### src/rtl/bus_downsizer_if.sv
// bus_downsizer_if: word-side and beat-side valid/ready signals of bus_downsizer.
// last_src exists only when BUS_DOWNSIZER_LAST_EN is defined.
interface bus_downsizer_if #(
    parameter int WIDTH     = 32,
    parameter int OUT_WIDTH = 8
);
    logic                 valid_dnt;
    logic [WIDTH-1:0]     data_dnt;
    logic                 ready_dnt;
    logic                 valid_src;
    logic [OUT_WIDTH-1:0] data_src;
    logic                 ready_src;
`ifdef BUS_DOWNSIZER_LAST_EN
    logic                 last_src;
    modport master (output valid_dnt, data_dnt, ready_src,
                    input  ready_dnt, valid_src, data_src, last_src);
    modport slave  (input  valid_dnt, data_dnt, ready_src,
                    output ready_dnt, valid_src, data_src, last_src);
`else
    modport master (output valid_dnt, data_dnt, ready_src,
                    input  ready_dnt, valid_src, data_src);
    modport slave  (input  valid_dnt, data_dnt, ready_src,
                    output ready_dnt, valid_src, data_src);
`endif
endinterface

### src/rtl/bus_downsizer.sv
// bus_downsizer: serialises WIDTH-bit words into RATIO registered OUT_WIDTH-bit beats, LSB first.
// Optional registered last_src output with BUS_DOWNSIZER_LAST_EN.
module bus_downsizer #(
    parameter int WIDTH     = 32,
    parameter int OUT_WIDTH = 8
) (
    input logic           clk,
    input logic           rst,
    bus_downsizer_if.slave bus
);
    localparam int RATIO = WIDTH / OUT_WIDTH;
    localparam int CNT_W = $clog2(RATIO);
    localparam logic [CNT_W-1:0] LAST = CNT_W'(RATIO - 1);

    typedef enum logic {EMPTY = 1'b0, SEND = 1'b1} state_t;

    state_t           state_q, state_d;
    logic [WIDTH-1:0] hold_q, hold_d;
    logic [CNT_W-1:0] cnt_q, cnt_d;
    logic             last_beat, out_fire, in_fire;

    assign last_beat     = cnt_q == LAST;
    assign out_fire      = (state_q == SEND) & bus.ready_src;
    // a new word may enter in the same cycle the final beat leaves, so words stream without bubbles
    assign bus.ready_dnt = (state_q == EMPTY) | (bus.ready_src & last_beat);
    assign in_fire       = bus.valid_dnt & bus.ready_dnt;
    assign bus.valid_src = state_q == SEND;
    assign bus.data_src  = hold_q[OUT_WIDTH-1:0];

    always_comb begin
        state_d = state_q;
        hold_d  = hold_q;
        cnt_d   = cnt_q;
        if (in_fire) begin
            state_d = SEND;
            hold_d  = bus.data_dnt;
            cnt_d   = '0;
        end else if (out_fire) begin
            state_d = last_beat ? EMPTY : SEND;
            hold_d  = last_beat ? hold_q : hold_q >> OUT_WIDTH;
            cnt_d   = last_beat ? '0 : cnt_q + 1'b1;
        end
    end

    always_ff @(posedge clk or negedge rst) begin
        if (!rst) begin
            state_q <= EMPTY;
            hold_q  <= '0;
            cnt_q   <= '0;
        end else begin
            state_q <= state_d;
            hold_q  <= hold_d;
            cnt_q   <= cnt_d;
        end
    end

`ifdef BUS_DOWNSIZER_LAST_EN
    logic last_q;

    always_ff @(posedge clk or negedge rst) begin
        if (!rst) last_q <= 1'b0;
        else      last_q <= (state_d == SEND) && (cnt_d == LAST);
    end

    assign bus.last_src = last_q;
`endif
endmodule

### src/flat_wrapper.sv
// flat-port wrapper written by rule: the top's interface ports become plain ports
module bus_downsizer_flat 
#(
    parameter int WIDTH     = 32,
    parameter int OUT_WIDTH = 8
)
  (clk, rst, bus_valid_dnt, bus_data_dnt, bus_ready_src, bus_ready_dnt, bus_valid_src, bus_data_src);
  bus_downsizer_if #(.WIDTH(WIDTH), .OUT_WIDTH(OUT_WIDTH)) bus_i ();
  input logic clk;
  input logic rst;
  input wire logic [$bits(bus_i.valid_dnt)-1:0] bus_valid_dnt;
  input wire logic [$bits(bus_i.data_dnt)-1:0] bus_data_dnt;
  input wire logic [$bits(bus_i.ready_src)-1:0] bus_ready_src;
  output wire logic [$bits(bus_i.ready_dnt)-1:0] bus_ready_dnt;
  output wire logic [$bits(bus_i.valid_src)-1:0] bus_valid_src;
  output wire logic [$bits(bus_i.data_src)-1:0] bus_data_src;
  assign bus_i.valid_dnt = bus_valid_dnt;
  assign bus_i.data_dnt = bus_data_dnt;
  assign bus_i.ready_src = bus_ready_src;
  assign bus_ready_dnt = bus_i.ready_dnt;
  assign bus_valid_src = bus_i.valid_src;
  assign bus_data_src = bus_i.data_src;
  bus_downsizer #(.WIDTH(WIDTH), .OUT_WIDTH(OUT_WIDTH)) u_core (.clk(clk), .rst(rst), .bus(bus_i));
endmodule
### config.mk
export PLATFORM = ihp-sg13g2
export DESIGN_NAME = bus_downsizer_flat
export DESIGN_NICKNAME = d
export VERILOG_FILES = /design/src/rtl/bus_downsizer_if.sv /design/src/rtl/bus_downsizer.sv /design/src/flat_wrapper.sv
export SDC_FILE = /design/constraint.sdc
export NUM_CORES = 1
export LEC_CHECK = 0
export ABC_AREA = 1
export BUFFER_PORTS_ARGS = -buffer_cell sg13g2_buf_2
export CORE_UTILIZATION = 50
export CTS_CLUSTER_DIAMETER = 80
export CTS_CLUSTER_SIZE = 5
export DETAILED_ROUTE_END_ITERATION = 16
export PLACE_DENSITY = 0.79
export RECOVER_POWER = 100
export SYNTH_ARGS = -nofsm -noshare
export SYNTH_HDL_FRONTEND = slang
export SYNTH_SLANG_ARGS = --single-unit
### constraint.sdc
create_clock -name clk -period 2.06 [get_ports clk]
set_input_delay 0.412 -clock clk [delete_from_list [all_inputs] [get_ports clk]]
set_output_delay 0.412 -clock clk [all_outputs]
set_load 0.005 [all_outputs]
==> results of run 1 <==
## worst min-delay path, stage by stage (launching register included)
cell and delay (ps):
dfrbpq_1 180, nand2_1 40, nand2_1 40
## sequential cells by signal, indices dropped and copies added (netlist names)
register,cells
u_core.hold_q,32
u_core.bus.valid_src,1
u_core.cnt_q,2
## layer usage
layer   GRT usage  vias up
Metal1          -      930
Metal2      0.166      746
Metal3      0.102       22
Metal4          0        0
Metal5          0        -
## area by class of cell
class                   count  share of cell area
multi-input cells         149               0.331
inverters                  38              0.0521
flip-flops and latches     35               0.428
clock buffers               9              0.0326
repair buffers             74               0.150
clock inverters             5             0.00680
## logic make-up after synthesis
family | after synthesis | share of synthesized area
AOI/OAI and AO/OA | 12 | 0.0338
buffers and inverters | 62 | 0.141
DFF | 35 | 0.476
and+or+nand+nor | 137 | 0.349
## through the flow
step	std cells	power, W
2_1_floorplan	246	0.00189
3_3_place_gp	296	0.00200
3_5_place_dp	296	0.00203
4_1_cts	310	0.00236
5_1_grt	310	0.00244
6_report	310	0.00230
## power by group
group | switching [W] | internal [W]
Combinational | 0.000361 | 0.000249
Sequential | 0.0000785 | 0.00128
Clock | 0.000163 | 0.000167
## path summary, 6_finish.rpt
path	to	slack, ps	cells past startpoint
max in group asynchronous	u_core.hold_q[26]	1140	3
min	u_core.hold_q[5]	290	2
max	u_core.hold_q[21]	660	6
max reg2reg	u_core.hold_q[21]	660	6
min in group asynchronous	u_core.hold_q[11]	460	1
min reg2reg	u_core.hold_q[5]	290	2
## cell usage in the layout (no fill, tap or decap)
master    netlist  final
a21oi_1         1      3
a22oi_1         1      1
and2_1          1      1
buf_1          15     40
buf_2           2     34
buf_4           0      9
dfrbpq_1       35     35
inv_1          36     42
inv_2           1      1
nand2_1        39     51
nand2_2        23     11
nand2b_1       17     17
nand3_1        32     32
nand4_1        24     24
nor2b_1         1      1
o21ai_1         8      8
==> impl_metrics.ini, run 1 <==
[floorplanning]
initial_core_util = 0.512
die-width_um = 120
core_area_sq_mm = 0.00703
die_height_um = 120
nWellTaps = 0
io_pins = 46
rows = 22
dieArea_sq_mm = 0.0144

[detailed_routing]
route.top_layer_used = Metal4
post_drt_wl_per_cell_um = 20.4
ant_nets = 0
wl_metal4_um = 87
drt_iter0_markers = 90
drc_errors = 0
dr.pass1.iters = 4
via_per_inst = 5.48
metal2Wirelength_mm = 3.39
wl_metal3_mm = 2.86
vias = 1698
totalWireLength_mm = 6.34

[grt]
grt_pass1_vias = 1801
grt_pass1_wl_mm = 10.3
grt_start_max_net_pins = 9
grt-ovfl-total = 0
grt_usage = 0.0652
antenna_found_initial = 0

[hold_path]
hold_path_class = register to register
min_from = u_core.hold_q[5]

[critical_path]
required_ps = 2170
worstPathCellList = nand2_1, a21oi_1, buf_1, buf_1, nand3_1, nand2_1
critical_path_buf_inv_count = 2
crit_family = buffers and inverters
arrival_ps = 1500
cp-start-kind = register
cp_slowest_stage_delay_ps = 280
critPathLaunch = u_core.bus.valid_src
end_kind = register
critPathMaxFanout = 8
crit_type = register to register
r2r-start = u_core.bus.valid_src
cpMaxStageDelayCell = a21oi_1

[clock_tree]
cts_tree = built
cts_max_level = 3
clk_latency_ps = 220
cts_root_buf = buf_4
clock_path_buffers = 2
cts.sinks = 35
path_clk_slew_ps = 40
ctsHoldBuffers = 0
cts_buffers = 9
post_cts.repair.setup_buffers = 0
ctsResizeCount = 0

[synth]
synth_flop_cell = dfrbpq_1
yosysUniqueCellTypes = 18
synth_top_area_share = 0.476
syn_inst = 246
ys_warn_count = 1
ys_seq_elements = 35
synth_area_sq_mm = 0.00360
syn_avg_cell_area_sq_um = 14.6
seq_area_frac_synth = 0.476
syn-num-nets = 282
ys_top_cells_by_count = nand2_1 (39), inv_1 (36), dfrbpq_1 (35)
synth_area_leaders = dfrbpq_1 (48%), nand3_1 (8.1%), nand2_1 (7.9%)
yosysMostFrequentCell = nand2_1
yosysTopAreaCell = dfrbpq_1

[power]
p_leak_nw = 203
p_per_area_mw_per_mm2 = 574
max-vdd-ir-drop_uv = 5000

[place]
dpl_cell_area_sq_mm = 0.00393
io_buffers = 45
place_congestion = 0.503
dpl.hpwl_mm = 5.03
dp_slack_ps = 614

[finish]
fin_util = 0.570
register_area_sq_mm = 0.00171
stdcell_area_sq_mm = 0.00400
diodes = 0
areaGrowthSynthToFinish_pct = 11.2
n_fill_cell = 419
nets = 343
multi_input_area_sq_mm = 0.00132
drive_above_1_share = 0.177

[timing]
rsz0062_at_grt = false
worst_slack_ps = 663
min_period_ps = 1400
setup_viol = 0
finalHoldViolCount = 0
tightestPinTransition_ps = 281
skew_ps = 3.01
fmax_mhz = 716
fin_tns_setup_ps = 0
holdWs_ps = 290
slew_violations = 0
relSlewSlack = 0.888
period_share = 0.678
drv_fanout = 0

[run]
drv_cap = 0

[status]
outcome = finished clean
Note: power is estimated with default switching activity, not from simulation.
==> run 2, diff against run 1 <==
==> constraint.sdc (replaced) <==
create_clock -name clk -period 1.4 [get_ports clk]
set_input_delay 0.28 -clock clk [delete_from_list [all_inputs] [get_ports clk]]
set_output_delay 0.28 -clock clk [all_outputs]
set_load 0.005 [all_outputs]
==> impl_metrics.ini, run 2 (synthesis gave the netlist of run 1 again) <==
[clock_tree]
clk_latency_ps = 230
path_clk_slew_ps = 40
post_cts.repair.setup_buffers = 0
cts_buffers = 9
clock_path_buffers = 2
ctsHoldBuffers = 0
cts_max_level = 3
cts_root_buf = buf_4
ctsResizeCount = 0
cts_tree = built
cts.sinks = 35

[finish]
diodes = 0
nets = 340
final_cell_mix = nand2_1 (47), inv_1 (42), buf_1 (36), buf_2 (35), dfrbpq_1 (35)
stdcell_area_sq_mm = 0.00400
layout_commonest_cell = nand2_1
fin_util = 0.570
largest_reg_flops = 32
top_register = u_core.hold_q
instances_no_fill = 307
drive_above_1_share = 0.199
areaGrowthSynthToFinish_pct = 11.2

[power]
p_seq_frac = 0.592
totalPowerFinal_w = 0.00339
p_comb_frac = 0.266
swShare = 0.262
power_switching_w = 0.000886
max-vdd-ir-drop_uv = 6270
clockPowerShare = 0.141
p_leak_nw = 201
intPower_w = 0.00250
p_per_area_mw_per_mm2 = 846

[hold_path]
min_from = bus_data_dnt[24]
hold_path_class = primary input to register

[place]
io_buffers = 45
place_inst = 293
dpl.hpwl_mm = 5.16
place_congestion = 0.508
dpl_cell_area_sq_mm = 0.00391

[grt]
grt_start_max_net_pins = 9
grt_pass1_wl_mm = 10.6
grt_usage = 0.0671
grt-ovfl-total = 0
antenna_found_initial = 0
grt_pass1_vias = 1793

[detailed_routing]
ant_nets = 0
drt_iter0_markers = 101
post_drt_wl_per_cell_um = 21.0
drc_errors = 0
via_per_inst = 5.61
totalWireLength_mm = 6.44
dr.pass1.iters = 4
vias = 1721

[timing]
fin_tns_setup_ps = 0
rsz0062_at_grt = false
finalHoldViolCount = 0
skew_ps = 4.23
tightestPinTransition_ps = 238
setup_viol = 0
fmax_mhz = 815
min_period_ps = 1230
drv_fanout = 0
relSlewSlack = 0.905
period_share = 0.876
slew_violations = 0

[floorplanning]
dieArea_sq_mm = 0.0144
die_height_um = 120
nWellTaps = 0
die-width_um = 120
rows = 22
initial_core_util = 0.512
io_pins = 46
core_area_sq_mm = 0.00703

[critical_path]
r2r-start = u_core.cnt_q[0]
critPathMaxFanout = 8
crit_type = register to register
arrival_ps = 1330
end_kind = register
required_ps = 1500
cp-start-kind = register
critPathLaunch = u_core.cnt_q[0]

[run]
drv_cap = 0

[status]
outcome = finished clean
==> run 2: cell types whose count changed in the layout (fill, tap and decap cells not counted) <==
| cell | delta |
|---|---|
| a21oi_1 | -1 |
| a21oi_2 | +1 |
| buf_1 | -4 |
| buf_2 | +1 |
| nand2_1 | -4 |
| nand2_2 | +4 |
==> run 2: metal layers <==
metal / wire [um] / GRT usage / up-vias
Metal4: 262 / 0.00166 / 0
Metal3: 2760 / 0.0967 / 42
Metal5: 0 / 0 / -
Metal2: 3420 / 0.181 / 750
Metal1: - / - / 929
==> run 2: final timing paths <==
kind	to	slack, ps	cells past startpoint
max reg2reg	u_core.hold_q[20]	170	7
min reg2reg	u_core.hold_q[0]	290	2
min in group asynchronous	u_core.hold_q[11]	320	1
max	u_core.hold_q[20]	170	7
max in group asynchronous	u_core.hold_q[24]	590	3
min	u_core.hold_q[24]	220	3
==> run 2: cell type report <==
| type | instances | area [sq um] |
|---|---|---|
| timing repair buffer | 71 | 579 |
| sequential | 35 | 1710 |
| clock inverter | 5 | 27.2 |
| inverter | 38 | 209 |
| multi-input combinational | 149 | 1340 |
| clock buffer | 9 | 131 |
| fill | 422 | 3020 |
==> run 2: stage by stage <==
step                hold WS, ps  worst slack [ps]
floorplan                   267               445
global placement            278               173
detailed placement          282               102
CTS                         214               179
global route                214              29.3
finish                      224               174
==> run 2: worst max-delay path, cell delays in order (launching register included) <==
cell      delay (ps)
dfrbpq_1         190
nand2_1           70
nand2_2          130
a21oi_2          180
buf_1            180
buf_1            190
nand3_1          120
nand2_1           50
==> run 2: power groups by stage <==
stage / clock [W] / combinational (W) / sequential [W]
global route: 0.000532 / 0.00104 / 0.00203
CTS: 0.000493 / 0.000954 / 0.00202
detailed placement: 0 / 0.000943 / 0.00204
finish: 0.000478 / 0.000902 / 0.00201
global placement: 0 / 0.000914 / 0.00202
floorplan: 0 / 0.000780 / 0.00200
==> run 3, diff against run 2 <==
==> constraint.sdc (replaced) <==
create_clock -name clk -period 1.4 [get_ports clk]
set_input_delay 0.28 -clock clk [delete_from_list [all_inputs] [get_ports clk]]
set_output_delay 0.28 -clock clk [all_outputs]
set_load 0.1 [all_outputs]
==> impl_metrics.ini, run 3 (synthesis gave the netlist of run 1 again) <==
[status]
outcome = finished clean

[place]
io_buffers = 45
place_congestion = 0.507
place_inst = 297
dpl.hpwl_mm = 5.15
dp_slack_ps = 214

[detailed_routing]
dr.pass1.iters = 4
drc_errors = 0
drt_iter0_markers = 92
via_per_inst = 5.62
post_drt_wl_per_cell_um = 21.2
totalWireLength_mm = 6.58
ant_nets = 0
vias = 1748

[critical_path]
cpMaxStageDelayCell = dfrbpq_1
reg2reg_depth = 6
worstPathCellList = nand2_2, a21oi_2, buf_1, buf_1, nand3_1, nand2_1
cp-start-kind = register
arrival_ps = 1290
cp_slowest_stage_delay_ps = 250
end_kind = register
critPathMaxFanout = 8
crit_end = u_core.hold_q[17]
crit_top_cell = buf_1
regToRegSetupSlack_ps = 220
timing.rr.end = u_core.hold_q[17]
r2r-start = u_core.bus.valid_src
crit_type = register to register
critPathLaunch = u_core.bus.valid_src
required_ps = 1510

[timing]
fmax_mhz = 845
tightestPinTransition_ps = 422
worst_slack_ps = 216
period_share = 0.846
skew_ps = 3.16
min_period_ps = 1180
rsz0062_at_grt = false
setup_viol = 0
slew_violations = 0
drv_fanout = 0
holdWs_ps = 222
finalHoldViolCount = 0
relSlewSlack = 0.832
fin_tns_setup_ps = 0

[finish]
final_cell_mix = inv_1 (42), nand2_1 (42), buf_1 (40), dfrbpq_1 (35), buf_2 (34)
top_register = u_core.hold_q
n_fill_cell = 425
largest_reg_flops = 32
instances_no_fill = 311
diodes = 0
drive_above_1_share = 0.215
areaGrowthSynthToFinish_pct = 13.7
nets = 344

[clock_tree]
cts_buffers = 9
clk_latency_ps = 220
cts.sinks = 35
cts_root_buf = buf_4
cts_tree = built
cts_max_level = 3
ctsResizeCount = 0
post_cts.repair.setup_buffers = 0
path_clk_slew_ps = 40
clock_path_buffers = 2
ctsHoldBuffers = 0

[power]
p_comb_frac = 0.345
intPower_w = 0.00255
power_switching_w = 0.00128
max-vdd-ir-drop_uv = 6380
swShare = 0.334
totalPowerFinal_w = 0.00383
p_per_area_mw_per_mm2 = 936
p_seq_frac = 0.527
p_leak_nw = 198
clockPowerShare = 0.128

[hold_path]
hold_path_class = primary input to register

[grt]
grt-ovfl-total = 0
grt_usage = 0.0685
grt_start_max_net_pins = 9
grt_pass1_vias = 1771
grt_pass1_wl_mm = 10.8
antenna_found_initial = 0

[floorplanning]
io_pins = 46
rows = 22
initial_core_util = 0.512
die_height_um = 120
nWellTaps = 0
die-width_um = 120
core_area_sq_mm = 0.00703
dieArea_sq_mm = 0.0144

[run]
drv_cap = 0
-- run 3: changes by cell type in the layout (fill, tap and decap cells not counted) --
cell / before / now
a21oi_2: 1 / 2
buf_2: 35 / 34
buf_16: 0 / 1
nand2_1: 47 / 42
a21oi_1: 2 / 1
buf_1: 36 / 40
nand2_2: 15 / 20
-- run 3: through the flow --
step                       util  area (sq um)
after floorplan               -          3600
after detailed placement  0.566          3970
after global routing      0.583          4090
after CTS                 0.588          4130
after global placement    0.566          3970
final                     0.583          4090
-- run 3: worst min path at each step --
stage                                  from                end  slack, ps  cells past startpoint
after floorplan           u_core.hold_q[31]  u_core.hold_q[31]        270                      2
after global placement    u_core.hold_q[31]  u_core.hold_q[31]        280                      2
after detailed placement  u_core.hold_q[21]  u_core.hold_q[21]        280                      2
after CTS                  bus_data_dnt[29]  u_core.hold_q[29]        210                      3
after global routing       bus_data_dnt[24]  u_core.hold_q[24]        210                      3
final                      bus_data_dnt[24]  u_core.hold_q[24]        220                      3
-- run 3: final cells by class --
type	count	area, sq um	share of cell area
Inverter	38	209	0.0510
Clock buffer	9	131	0.0319
Timing Repair Buffer	75	644	0.157
Multi-Input combinational cell	149	1370	0.334
Sequential cell	35	1710	0.419
Clock inverter	5	27.2	0.00665
-- run 3: metal layers --
layer	part of all wire	up-vias	wire, um	global-route usage
Metal5	0	-	0	0
Metal4	0.019	0	124	0
Metal3	0.45	28	2960	0.104
Metal2	0.53	783	3500	0.178
Metal1	-	937	-	-
-- run 3: worst max-delay path, delay by kind of cell, from the launching register on --
family	cells	cell delay, ps
compound gates	1	140
simple gates	3	330
buf+inv	2	350
flops	1	250
-- run 3: power by group through the flow --
stage               Sequential [W]  Combinational [W]  Clock, W
finish                     0.00202            0.00132  0.000491
CTS                        0.00203            0.00136  0.000503
detailed placement         0.00204            0.00134         0
floorplan                  0.00203            0.00111         0
global placement           0.00203            0.00132         0
global route               0.00205            0.00145  0.000546
